**src/rtl/load_store_unit_if.sv**
```systemverilog
// rtl/load_store_unit_if.sv - core request/response and data-memory signals of the load/store unit
interface load_store_unit_if #(
    parameter int DATA_W = 32,
    parameter int ADDR_W = 32
) ();
    logic              req_valid;
    logic              req_ready;
    logic              req_we;
    logic [2:0]        req_funct3;
    logic [ADDR_W-1:0] req_addr;
    logic [DATA_W-1:0] req_wdata;
    logic              rsp_valid;
    logic [DATA_W-1:0] rsp_rdata;
    logic              rsp_err;
    logic [ADDR_W-1:0] mem_A;
    logic              mem_WE;
    logic [DATA_W-1:0] mem_WD;
    logic [DATA_W-1:0] mem_RD;

    modport slave (
        input  req_valid, req_we, req_funct3, req_addr, req_wdata, mem_RD,
        output req_ready, rsp_valid, rsp_rdata, rsp_err, mem_A, mem_WE, mem_WD
    );

    modport master (
        output req_valid, req_we, req_funct3, req_addr, req_wdata, mem_RD,
        input  req_ready, rsp_valid, rsp_rdata, rsp_err, mem_A, mem_WE, mem_WD
    );
endinterface

```
**src/rtl/load_store_unit.sv**
```systemverilog
// rtl/load_store_unit.sv - single-outstanding load/store initiator for a word-addressed memory
// Sub-word loads are lane-selected and extended; SB/SH use read-modify-write. Option: MISALIGN_TRAP_EN.
module load_store_unit #(
    parameter int DATA_W    = 32,
    parameter int ADDR_W    = 32,
    parameter int MEM_DEPTH = 100
) (
    input  logic                CLK,
    input  logic                RST,
    load_store_unit_if.slave    bus
);
    typedef enum logic [1:0] {IDLE, READ, WRITE, RESP} state_t;

    state_t            state, state_nx;
    logic              we_q;
    logic [2:0]        f3_q;
    logic [ADDR_W-1:0] addr_q;
    logic [DATA_W-1:0] wdata_q;
    logic [DATA_W-1:0] rbuf;
    logic              err_q;

    logic              f3_bad, range_bad, misalign_bad, req_err, accept;
    logic [4:0]        byte_sh, half_sh;
    logic [7:0]        byte_ln;
    logic [15:0]       half_ln;
    logic [DATA_W-1:0] merge_wd, load_data;

    // Stores have no unsigned variants, so 1xx is illegal for them.
    assign f3_bad = bus.req_we ? (bus.req_funct3[2] || bus.req_funct3 == 3'b011)
                               : (bus.req_funct3 == 3'b011 || bus.req_funct3[2:1] == 2'b11);
    assign range_bad = (bus.req_addr >> 2) >= ADDR_W'(MEM_DEPTH);
`ifdef MISALIGN_TRAP_EN
    assign misalign_bad = (bus.req_funct3[1:0] == 2'b01 && bus.req_addr[0]) ||
                          (bus.req_funct3[1:0] == 2'b10 && bus.req_addr[1:0] != 2'b00);
`else
    assign misalign_bad = 1'b0;
`endif
    assign req_err = f3_bad || range_bad || misalign_bad;
    assign accept  = (state == IDLE) && bus.req_valid;

    always_ff @(posedge CLK or posedge RST) begin
        if (RST) state <= IDLE;
        else     state <= state_nx;
    end

    always_ff @(posedge CLK or posedge RST) begin
        if (RST) begin
            we_q    <= 1'b0;
            f3_q    <= 3'b000;
            addr_q  <= '0;
            wdata_q <= '0;
            rbuf    <= '0;
            err_q   <= 1'b0;
        end else begin
            if (accept) begin
                we_q    <= bus.req_we;
                f3_q    <= bus.req_funct3;
                addr_q  <= bus.req_addr;
                wdata_q <= bus.req_wdata;
                err_q   <= req_err;
            end
            if (state == READ) rbuf <= bus.mem_RD;
        end
    end

    always_comb begin
        state_nx = state;
        case (state)
            IDLE: begin
                if (bus.req_valid) begin
                    if (req_err)                                     state_nx = RESP;
                    else if (bus.req_we && bus.req_funct3[1:0] == 2'b10) state_nx = WRITE;
                    else                                             state_nx = READ;
                end
            end
            READ:    state_nx = we_q ? WRITE : RESP;
            WRITE:   state_nx = RESP;
            default: state_nx = IDLE;
        endcase
    end

    // Halfword lane uses addr[1] only, which also gives forced alignment when not trapping.
    assign byte_sh = {addr_q[1:0], 3'b000};
    assign half_sh = {addr_q[1], 4'b0000};
    assign byte_ln = rbuf[byte_sh +: 8];
    assign half_ln = rbuf[half_sh +: 16];

    always_comb begin
        merge_wd = rbuf;
        if (f3_q[0]) merge_wd[half_sh +: 16] = wdata_q[15:0];
        else         merge_wd[byte_sh +: 8]  = wdata_q[7:0];
    end

    always_comb begin
        case (f3_q)
            3'b000:  load_data = {{(DATA_W-8){byte_ln[7]}}, byte_ln};
            3'b001:  load_data = {{(DATA_W-16){half_ln[15]}}, half_ln};
            3'b100:  load_data = {{(DATA_W-8){1'b0}}, byte_ln};
            3'b101:  load_data = {{(DATA_W-16){1'b0}}, half_ln};
            default: load_data = rbuf;
        endcase
    end

    always_comb begin
        bus.req_ready = (state == IDLE);
        bus.mem_A     = '0;
        bus.mem_WE    = 1'b0;
        bus.mem_WD    = '0;
        bus.rsp_valid = 1'b0;
        bus.rsp_rdata = '0;
        bus.rsp_err   = 1'b0;
        case (state)
            READ: bus.mem_A = addr_q >> 2;
            WRITE: begin
                bus.mem_A  = addr_q >> 2;
                bus.mem_WE = 1'b1;
                bus.mem_WD = (f3_q[1:0] == 2'b10) ? wdata_q : merge_wd;
            end
            RESP: begin
                bus.rsp_valid = 1'b1;
                bus.rsp_err   = err_q;
                if (!err_q && !we_q) bus.rsp_rdata = load_data;
            end
            default: ;
        endcase
    end
endmodule
```
**src/flat_wrapper.sv**
```systemverilog
// flat-port wrapper written by rule: the top's interface ports become plain ports
module load_store_unit_flat 
#(
    parameter int DATA_W    = 32,
    parameter int ADDR_W    = 32,
    parameter int MEM_DEPTH = 100
)
  (CLK, RST, bus_req_valid, bus_req_we, bus_req_funct3, bus_req_addr, bus_req_wdata, bus_mem_RD, bus_req_ready, bus_rsp_valid, bus_rsp_rdata, bus_rsp_err, bus_mem_A, bus_mem_WE, bus_mem_WD);
  load_store_unit_if #(.DATA_W(DATA_W), .ADDR_W(ADDR_W)) bus_i ();
  input  logic CLK;
  input  logic RST;
  input wire logic [$bits(bus_i.req_valid)-1:0] bus_req_valid;
  input wire logic [$bits(bus_i.req_we)-1:0] bus_req_we;
  input wire logic [$bits(bus_i.req_funct3)-1:0] bus_req_funct3;
  input wire logic [$bits(bus_i.req_addr)-1:0] bus_req_addr;
  input wire logic [$bits(bus_i.req_wdata)-1:0] bus_req_wdata;
  input wire logic [$bits(bus_i.mem_RD)-1:0] bus_mem_RD;
  output wire logic [$bits(bus_i.req_ready)-1:0] bus_req_ready;
  output wire logic [$bits(bus_i.rsp_valid)-1:0] bus_rsp_valid;
  output wire logic [$bits(bus_i.rsp_rdata)-1:0] bus_rsp_rdata;
  output wire logic [$bits(bus_i.rsp_err)-1:0] bus_rsp_err;
  output wire logic [$bits(bus_i.mem_A)-1:0] bus_mem_A;
  output wire logic [$bits(bus_i.mem_WE)-1:0] bus_mem_WE;
  output wire logic [$bits(bus_i.mem_WD)-1:0] bus_mem_WD;
  assign bus_i.req_valid = bus_req_valid;
  assign bus_i.req_we = bus_req_we;
  assign bus_i.req_funct3 = bus_req_funct3;
  assign bus_i.req_addr = bus_req_addr;
  assign bus_i.req_wdata = bus_req_wdata;
  assign bus_i.mem_RD = bus_mem_RD;
  assign bus_req_ready = bus_i.req_ready;
  assign bus_rsp_valid = bus_i.rsp_valid;
  assign bus_rsp_rdata = bus_i.rsp_rdata;
  assign bus_rsp_err = bus_i.rsp_err;
  assign bus_mem_A = bus_i.mem_A;
  assign bus_mem_WE = bus_i.mem_WE;
  assign bus_mem_WD = bus_i.mem_WD;
  load_store_unit #(.DATA_W(DATA_W), .ADDR_W(ADDR_W), .MEM_DEPTH(MEM_DEPTH)) u_core (.CLK(CLK), .RST(RST), .bus(bus_i));
endmodule
```
**config.mk**
```make
export PLATFORM = asap7
export DESIGN_NAME = load_store_unit_flat
export DESIGN_NICKNAME = d
export VERILOG_FILES = /design/src/rtl/load_store_unit_if.sv /design/src/rtl/load_store_unit.sv /design/src/flat_wrapper.sv
export SDC_FILE = /design/constraint.sdc
export NUM_CORES = 1
export LEC_CHECK = 0
export BUFFER_PORTS_ARGS = -buffer_cell BUFx2_ASAP7_75t_R
export CORE_MARGIN = 1
export CORE_UTILIZATION = 49
export CORNER = TC
export DETAILED_ROUTE_END_ITERATION = 6
export PLACE_DENSITY = 0.75
export SKIP_LAST_GASP = 1
export SLEW_MARGIN = 5
export SYNTH_ARGS = -nofsm -noshare
export SYNTH_HDL_FRONTEND = slang
export SYNTH_SLANG_ARGS = --single-unit
```
**constraint.sdc**
```tcl
# times in ps, capacitances in fF
create_clock -name CLK -period 420 [get_ports CLK]
set_input_delay 63 -clock CLK [delete_from_list [all_inputs] [get_ports CLK]]
set_output_delay 63 -clock CLK [all_outputs]
set_load 5 [all_outputs]
```
==> results of run 1 <==
## state kept, by name, indices dropped and copies added, names as in the netlist
signal and flops:
u_core.we_q 1, u_core.rbuf 32, u_core.addr_q 32, u_core.state 2
u_core.err_q 1, u_core.wdata_q 32, u_core.f3_q 3
## per-layer routing
layer  part of all wire  vias to the layer above  routed length, µm
M7                    0                        -                  0
M6                    0                        0                  0
M5                0.044                        0                118
M4                 0.14                      126                376
M3                 0.48                      627               1298
M2                 0.33                     4470                893
M1                    -                     2980                  -
## cell usage in the layout (no fill, tap or decap), types with 22 or more instances in the layout
cell	instances
OAI22x1	22
OA21x2	147
BUFx3	25
TIEHIx1	103
BUFx2	201
DFFASRHQNx1	103
AOI21x1	24
NAND2x1	100
AO21x1	50
NOR2x1	65
## metrics by stage
step	TNS [ps]	setup WS [ps]	area, µm²
global placement	0	59.04	120.0
floorplan	0	83.18	104.9
finish	0	8.487	123.2
CTS	0	0.2247	122.2
global route	-25.20	-4.846	123.2
detailed placement	0	55.20	120.0
## layout make-up
cell class / count / area [µm²]
clock inverter: 2 / 0.1895
inverter: 24 / 1.196
clock buffer: 12 / 1.371
multi-input combinational: 527 / 55.08
sequential: 103 / 39.05
tap: 104 / 3.033
tie: 105 / 4.593
timing repair buffer: 238 / 18.66
fill: 1185 / 76.98
## cell usage after synthesis, drive strengths merged
master	instances
XNOR2	1
TIELO	1
TIEHI	1
AO221	8
AOI211	15
AO211	1
OAI22	22
AND4	8
DFFASRHQN	103
NAND2	106
OR5	3
NAND3	2
AO21	50
INV	24
OA211	17
AOI21	24
OA31	8
BUF	63
AND2	19
OR4	12
OA21	147
OR2	2
OAI21	1
AND3	10
OR3	4
NOR2	66
## worst paths after layout
check,startpoint,endpoint,depth (start not counted),slack (ps)
worst max-delay path,u_core.addr_q[1]$_DFFE_PP0P_,bus_mem_WD[11],6,8
worst min-delay path,bus_req_wdata[29],u_core.wdata_q[29]$_DFFE_PP0P_,2,13
worst max register to register,u_core.state[1]$_DFFE_PP0P_,u_core.addr_q[15]$_DFFE_PP0P_,5,105
worst min register to register,u_core.wdata_q[28]$_DFFE_PP0P_,u_core.wdata_q[28]$_DFFE_PP0P_,2,71
max in group asynchronous,RST,u_core.addr_q[7]$_DFFE_PP0P_,3,284
min in group asynchronous,RST,u_core.addr_q[17]$_DFFE_PP0P_,2,15
## what timing repair did
item	in CTS	in global routing
hold buffers	0	0
endpoints found under the setup margin	41	60
gates cloned	0	1
gates resized for setup	1	7
setup buffers	6	7
pin swaps	1	3
## worst reg2reg max path, stage by stage (launching register included)
cell and delay [ps]:
DFFASRHQNx1 90, NAND2x2 29, INVx3 19, NAND2x2 68
BUFx6f 56, OA21x2 37
## logic make-up (layout without fill, tap and decap cells)
logic type      Yosys count  in the layout  share of synthesized area
compound gates          293            294                     0.3311
xor+xnor                  1              1                   0.001597
buf+inv                  87            276                    0.06503
flops                   103            103                     0.3887
other cells               2            105                  0.0008710
simple gates            232            232                     0.2127
## power breakdown
group	internal, mW	total (mW)	switching (mW)
Combinational	0.691	1.61	0.918
Sequential	0.505	0.712	0.207
Clock	0.0618	0.157	0.0948
Total	1.26	2.48	1.22
==> qor.csv, run 1 <==
metric;value;unit
core-area;200.2;µm²
leakage;90.92;nW
required;357;ps
dp.final_hpwl;2.052;mm
cts_made_buffers;9;
grtUsagem3;0.2366;
insertion_delay;67;ps
cp_slowest_stage_delay;80;ps
crit_type;reg2out;
drive_above_1_share;0.4570;
yosys.area.top_type;DFFASRHQNx1;
path_cells;INVx3 > BUFx3 > OR4x1 > AOI21x1 > OA31x2 > BUFx2;
final_antenna_net_count;0;
fin_skew;4.361;ps
slew_headroom;0.4133;
post-route-period-util;0.9798;
initial_core_util;0.5018;
power-per-cell-area;20120;nW/µm²
cts.sinks;103;
cp_top_family;buffers and inverters;
vias;8203;
drv_slew;0;
drv_cap;0;
critical_path.slowest_cell;DFFASRHQNx1;
first_pass_iters;4;
io_buffers;200;
hp-class;in2reg;
netlist_area;100.4;µm²
use_m4;0.05602;
clockBufferDepth;2;
via_per_inst;7.357;
grt_max_degree;53;
setup_viol_count_final;0;
cts-root-buf;BUFx4;
rsz0062_at_grt;true;
ir_drop;0.005653;V
die_x;16.32;µm
synth_cells;718;
nets;1111;
whs;12.56;ps
gr-total-overflow;0;
synth.top_cell.area_share;0.3887;
worst-path-buf-inv;3;
globalplace.congestion;0.6168;
setup.worst_path.end_class;output pin;
drt_wl_total;2.686;mm
diodes;0;
grt_pass1_wl;3.933;mm
cp_max_fo;22;
ys_ff_latch;103;
fmax;2430;MHz
grt.busiest_layer;M2;
routedWlPerCell;2.409;µm
drtIter0Drc;229;
dp.cells;1087;
layout_min_cycle_time;411.5;ps
grt_usage;0.1194;
synth.top_cells.by_area;DFFASRHQNx1, OA21x2, NAND2x1;
cp-start-kind;flip-flop;
clk_pin_slew;30;ps
yosysWarnings;1;
synth.avg_cell_area;0.1399;µm²
status;complete, no violations;
cts_tree;done;
synthToLayoutAreaGrowth;22.63;%
total_power;2.478;mW
m2_usage;0.2537;
drc;0;
die-area;266.2;µm²
ioPinCount;203;
rows;52;
finalHoldViolCount;0;
grt_pass1_vias;7363;
worst_pin_slew;187.7;ps
crit_arrival;349;ps
ys_types;33;
yosysSeqAreaShare;0.3887;
stdcell_count;1115;
cts_max_level;3;
fin_util;0.6154;
die-height;16.32;µm
Note: power is estimated with default switching activity, not from simulation.
==> run 2: changes to the inputs <==
--- a/config.mk
+++ b/config.mk
@@ -7,9 +7,11 @@
 export LEC_CHECK = 0
 export BUFFER_PORTS_ARGS = -buffer_cell BUFx2_ASAP7_75t_R
+export CELL_PAD_IN_SITES_DETAIL_PLACEMENT = 2
+export CELL_PAD_IN_SITES_GLOBAL_PLACEMENT = 2
 export CORE_MARGIN = 1
-export CORE_UTILIZATION = 49
+export CORE_UTILIZATION = 35
 export CORNER = TC
 export DETAILED_ROUTE_END_ITERATION = 6
-export PLACE_DENSITY = 0.75
+export PLACE_DENSITY_LB_ADDON = 0.1
 export SKIP_LAST_GASP = 1
 export SLEW_MARGIN = 5
==> constraint.sdc (replaced) <==
# times in ps, capacitances in fF
create_clock -name CLK -period 420 [get_ports CLK]
set_input_delay 84 -clock CLK [delete_from_list [all_inputs] [get_ports CLK]]
set_output_delay 84 -clock CLK [all_outputs]
set_load 5 [all_outputs]
==> run 2 against run 1 <==
Against the previous run:
- maximum frequency down 2.6%
- non-clock buffer count grew 25
- first-iteration DRC count shrank 32%
- power grew 7.4%
- register-to-register slack gained 8 ps
- worst hold slack gained 16 ps
- the run now ends with setup timing unresolved
==> qor.csv, run 2 (synthesis gave the netlist of run 1 again) <==
metric;value;unit
status;complete, but fails checks;
violations;setup timing;
grt_pass1_wl;4.630;mm
layout_min_cycle_time;422.4;ps
cp_top_family;compound AO/OA/AOI/OAI gates;
core-area;282.9;µm²
ir_drop;0.005150;V
stdcell_count;1162;
r2r-start;u_core.state[0]$_DFFE_PP0P_;
diodes;0;
cp-start-kind;flip-flop;
drc;0;
cp_max_fo;8;
grt_pass1_vias;7990;
vias;8322;
final_common_cell;OA21x2;
wl_m3;1.592;mm
nets;1136;
slew_headroom;0.4403;
crit_path_frequent_cell;OA211x2;
critical_path.slowest_cell;DFFASRHQNx1;
io_buffers;200;
final_antenna_net_count;0;
setup.worst_path.end_class;output pin;
r2r_slack;113;ps
via_per_inst;7.162;
clk_pin_slew;36;ps
gr-total-overflow;0;
die-area;358.7;µm²
cts_max_level;3;
drive_above_1_share;0.4730;
grt_max_degree;68;
reg_top3;u_core.addr_q: 32 flops, u_core.rbuf: 32 flops, u_core.wdata_q: 32 flops;
post-route-period-util;1.006;
worstReg2RegEnd;u_core.wdata_q[17]$_DFFE_PP0P_;
total_power;2.661;mW
worst_pin_slew;179.1;ps
num-fill-cells;1880;
path_cells;BUFx10 > AND2x2 > OA211x2 > OA211x2 > OA21x2 > BUFx3;
r2r_cells;6;
m4WireLength;253;µm
crit_start;u_core.f3_q[0]$_DFFE_PP0P_;
drv_cap;0;
m2Wirelength;1.212;mm
cp-endpoint;bus_rsp_rdata[23];
first_pass_iters;4;
rows;62;
routedWlPerCell;2.748;µm
insertion_delay;70;ps
cp.depth;6;
setup_viol_count_final;6;
cts-root-buf;BUFx4;
die-height;18.94;µm
final_cell_mix;OA21x2, BUFx2, DFFASRHQNx1, TIEHIx1, NAND2x1;
rsz0062_at_grt;true;
dp.cells;1109;
finalHoldViolCount;0;
drt_wl_total;3.193;mm
synthToLayoutAreaGrowth;30.38;%
required;336;ps
clockBufferDepth;2;
cts_hold_buf;0;
dp.final_hpwl;2.355;mm
leakage;104.5;nW
crit_type;reg2out;
grt_usage;0.1046;
initial_core_util;0.3550;
cts_tree;done;
drv_slew;0;
place_ws;54.33;ps
hp-class;in2reg;
worst-path-buf-inv;2;
cp_slowest_stage_delay;68;ps
crit_arrival;338;ps
fin_skew;6.150;ps
power-per-cell-area;20320;nW/µm²
regArea;39.05;µm²
fmax;2368;MHz
cts.sinks;103;
globalplace.congestion;0.5878;
die_x;18.94;µm
fin_ws;-2.368;ps
multi_input_area;55.43;µm²
cts_made_buffers;9;
whs;28.72;ps
ioPinCount;203;
drtIter0Drc;155;
tns;-7.642;ps
==> run 2: power by group <==
part | leakage (nW) | switching [mW] | internal, mW
clock | 2.26 | 0.115 | 0.0599
sequential | 19.6 | 0.201 | 0.504
combinational | 82.6 | 0.978 | 0.803
==> run 2: how the worst min path moves through the flow <==
stage                                         from                        endpoint  slack, ps  depth (start not counted)
global route                      bus_req_addr[19]   u_core.addr_q[19]$_DFFE_PP0P_         23                          2
CTS                               bus_req_addr[20]   u_core.addr_q[20]$_DFFE_PP0P_         27                          2
floorplan           u_core.wdata_q[24]$_DFFE_PP0P_  u_core.wdata_q[24]$_DFFE_PP0P_         68                          2
global placement    u_core.wdata_q[27]$_DFFE_PP0P_  u_core.wdata_q[27]$_DFFE_PP0P_         71                          2
finish                           bus_req_wdata[28]  u_core.wdata_q[28]$_DFFE_PP0P_         29                          2
detailed placement  u_core.wdata_q[27]$_DFFE_PP0P_  u_core.wdata_q[27]$_DFFE_PP0P_         72                          2
==> run 2: worst register-to-register path, stage by stage, from the launching register on <==
cell and delay [ps]:
DFFASRHQNx1 76, BUFx3 33, NAND2x2 20, INVx3 17, NAND2x2 19, BUFx6f 42, OA21x2 82
==> run 2: layer usage <==
| metal | vias up | share of wire | track usage |
|---|---|---|---|
| M7 | - | 0 | 0 |
| M6 | 0 | 0 | 0 |
| M5 | 0 | 0.042 | 0.03168 |
| M4 | 123 | 0.079 | 0.03669 |
| M3 | 435 | 0.50 | 0.2153 |
| M2 | 4732 | 0.38 | 0.2273 |
| M1 | 3032 | - | - |
==> run 2: through the flow <==
step,util,area [µm²]
after global routing,0.4628,131.0
final,0.4628,131.0
after detailed placement,0.4267,120.7
after CTS,0.4484,126.9
after floorplan,-,104.9
after global placement,0.4267,120.7
==> run 2: cell type report <==
cell class / count / share of cell area
Timing Repair Buffer: 263 / 0.1867
Tie cell: 105 / 0.03507
Clock buffer: 10 / 0.008573
Clock inverter: 6 / 0.01136
Inverter: 24 / 0.009241
Multi-Input combinational cell: 527 / 0.4233
Sequential cell: 103 / 0.2982
Tap cell: 124 / 0.02761
==> run 2: timing repair <==
action,CTS,global route
gates resized for setup,52,103
setup buffers,16,14
endpoints found under the setup margin,64,83
cloned,6,1
pin swaps,12,33
==> run 3: changes to the inputs <==
- CELL_PAD_IN_SITES_DETAIL_PLACEMENT: 2 -> default
- CELL_PAD_IN_SITES_GLOBAL_PLACEMENT: 2 -> default
- CORE_UTILIZATION: 35 -> 49
- PLACE_DENSITY: default -> 0.75
- PLACE_DENSITY_LB_ADDON: 0.1 -> default
==> run 3 against run 2 <==
Against the previous run:
- the flow now finishes without violations
- combinational power shrank 6%
- clock power shrank 3%
- via count shrank 1.2%
- clock skew shrank 0.88 ps
- sequential share of layout area grew 1.2 points
- critical path depth is the same
- first-iteration DRC count grew to 2.5 times the previous value
- global-route usage grew 1.9 points
- critical path type unchanged
- worst hold slack gained 2.6 ps
- largest power group unchanged
==> qor.csv, run 3 (synthesis gave the netlist of run 1 again) <==
metric;value;unit
final_common_cell;BUFx2;
regArea;39.05;µm²
required;336;ps
crit_arrival;334;ps
swShare;0.4899;
num-fill-cells;1127;
cp-start-kind;flip-flop;
place_area;119.8;µm²
rsz0062_at_grt;true;
post-route-period-util;0.9953;
grt_pass1_vias;7466;
nets;1124;
cts_max_level;3;
setup_viol_count_final;0;
fin_ws;1.979;ps
die-area;266.2;µm²
clk_pin_slew;33;ps
drv_cap;0;
synthToLayoutAreaGrowth;25.36;%
reg_top3;u_core.addr_q: 32 flops, u_core.rbuf: 32 flops, u_core.wdata_q: 32 flops;
cts_made_buffers;9;
final_antenna_net_count;0;
diodes;0;
gr-total-overflow;0;
setup.worst_path.end_class;output pin;
hp-class;in2reg;
clockBufferDepth;2;
cts-root-buf;BUFx4;
drive_above_1_share;0.4630;
rows;52;
wl_m3;1.367;mm
clockPowerShare;0.066;
drt_wl_total;2.758;mm
globalplace.congestion;0.6152;
core-area;200.2;µm²
cts_tree;done;
status;complete, no violations;
fmax;2392;MHz
vias;8221;
crit_type;reg2out;
place_ws;20.20;ps
ioPinCount;203;
layout_min_cycle_time;418.0;ps
slew_headroom;0.4475;
internal-power;1.299;mW
whs;31.28;ps
cts_hold_buf;0;
dp.final_hpwl;2.049;mm
fin_util;0.6291;
final_cell_mix;BUFx2, OA21x2, DFFASRHQNx1, TIEHIx1, NAND2x1;
die_x;16.32;µm
leakage;95.76;nW
cts.sinks;103;
stdcell_count;1130;
cp_max_fo;8;
top_layer_used;M6;
ir_drop;0.006235;V
design_area;125.9;µm²
drv_slew;0;
tns;0;ps
drc;0;
multi_input_area;55.33;µm²
m2Wirelength;881;µm
total_power;2.547;mW
power-per-cell-area;20220;nW/µm²
io_buffers;200;
worst_pin_slew;176.8;ps
finalHoldViolCount;0;
dp.cells;1088;
fin_skew;5.268;ps
die-height;16.32;µm
power.share.sequential;0.275;
m4WireLength;391;µm
grt_pass1_wl;4.097;mm
drtIter0Drc;393;
p_switching;1.248;mW
grt_usage;0.1238;
via_per_inst;7.275;
grt_max_degree;55;
routedWlPerCell;2.441;µm
initial_core_util;0.5018;
pwr-share-comb;0.659;
insertion_delay;68;ps
first_pass_iters;4;
run 3: cell types whose count changed in the layout (fill, tap and decap cells not counted), moves of 2 or more:
cell,previous run,this run
NAND2x1,98,101
NAND2x2,8,5
AND2x2,14,18
BUFx3,62,57
BUFx4f,6,4
INVx6,0,2
BUFx2,145,170
BUFx12f,3,1
AND2x4,5,1
BUFx5,0,2
INVx2,3,1
BUFx6f,45,15
run 3: critical path, stage by stage (launching register included):
cell         delay [ps]
DFFASRHQNx1          72
BUFx3                30
BUFx6f               18
OA211x2              35
OA211x2              46
OA211x2              42
BUFx6f               22
run 3: path summary, 6_finish.rpt:
path | endpoint | startpoint | slack (ps) | cells after the start
hold reg to reg | u_core.wdata_q[25]$_DFFE_PP0P_ | u_core.wdata_q[25]$_DFFE_PP0P_ | 70 | 2
setup / recovery | bus_rsp_rdata[15] | u_core.addr_q[0]$_DFFE_PP0P_ | 2 | 6
min in group asynchronous | u_core.addr_q[17]$_DFFE_PP0P_ | RST | 35 | 2
setup reg to reg | u_core.addr_q[21]$_DFFE_PP0P_ | u_core.state[1]$_DFFE_PP0P_ | 96 | 7
hold / removal | u_core.rbuf[8]$_DFFE_PP0P_ | bus_mem_RD[8] | 31 | 2
max in group asynchronous | u_core.addr_q[29]$_DFFE_PP0P_ | RST | 267 | 3
run 3: repair_timing:
item	4_1_cts	5_1_grt
setup endpoints to repair	94	65
setup buffers	12	10
hold endpoints to repair	0	0
gates cloned	3	1
pin swaps	5	16
gates resized for setup	11	52
run 3: final cells by class:
| type | instances | share of cell area |
|---|---|---|
| Tie cell | 105 | 0.03648 |
| Clock inverter | 4 | 0.005095 |
| Clock buffer | 12 | 0.01088 |
| Tap cell | 104 | 0.02409 |
| Timing Repair Buffer | 249 | 0.1641 |
| Sequential cell | 103 | 0.3101 |
| Inverter | 24 | 0.009843 |
| Multi-Input combinational cell | 529 | 0.4394 |
run 3: metal layers:
| metal | vias to the layer above | global-route usage |
|---|---|---|
| M1 | 3011 | - |
| M5 | 2 | 0.03477 |
| M2 | 4450 | 0.2661 |
| M3 | 646 | 0.2496 |
| M6 | 0 | 0 |
| M4 | 112 | 0.05647 |
| M7 | - | 0 |
run 3: power by group through the flow:
stage	Combinational [mW]	Sequential [mW]	Clock (mW)
2_1_floorplan	1.33	0.664	0
3_3_place_gp	1.55	0.722	0
3_5_place_dp	1.56	0.721	0
4_1_cts	1.63	0.696	0.171
5_1_grt	1.74	0.705	0.179
6_report	1.68	0.699	0.169
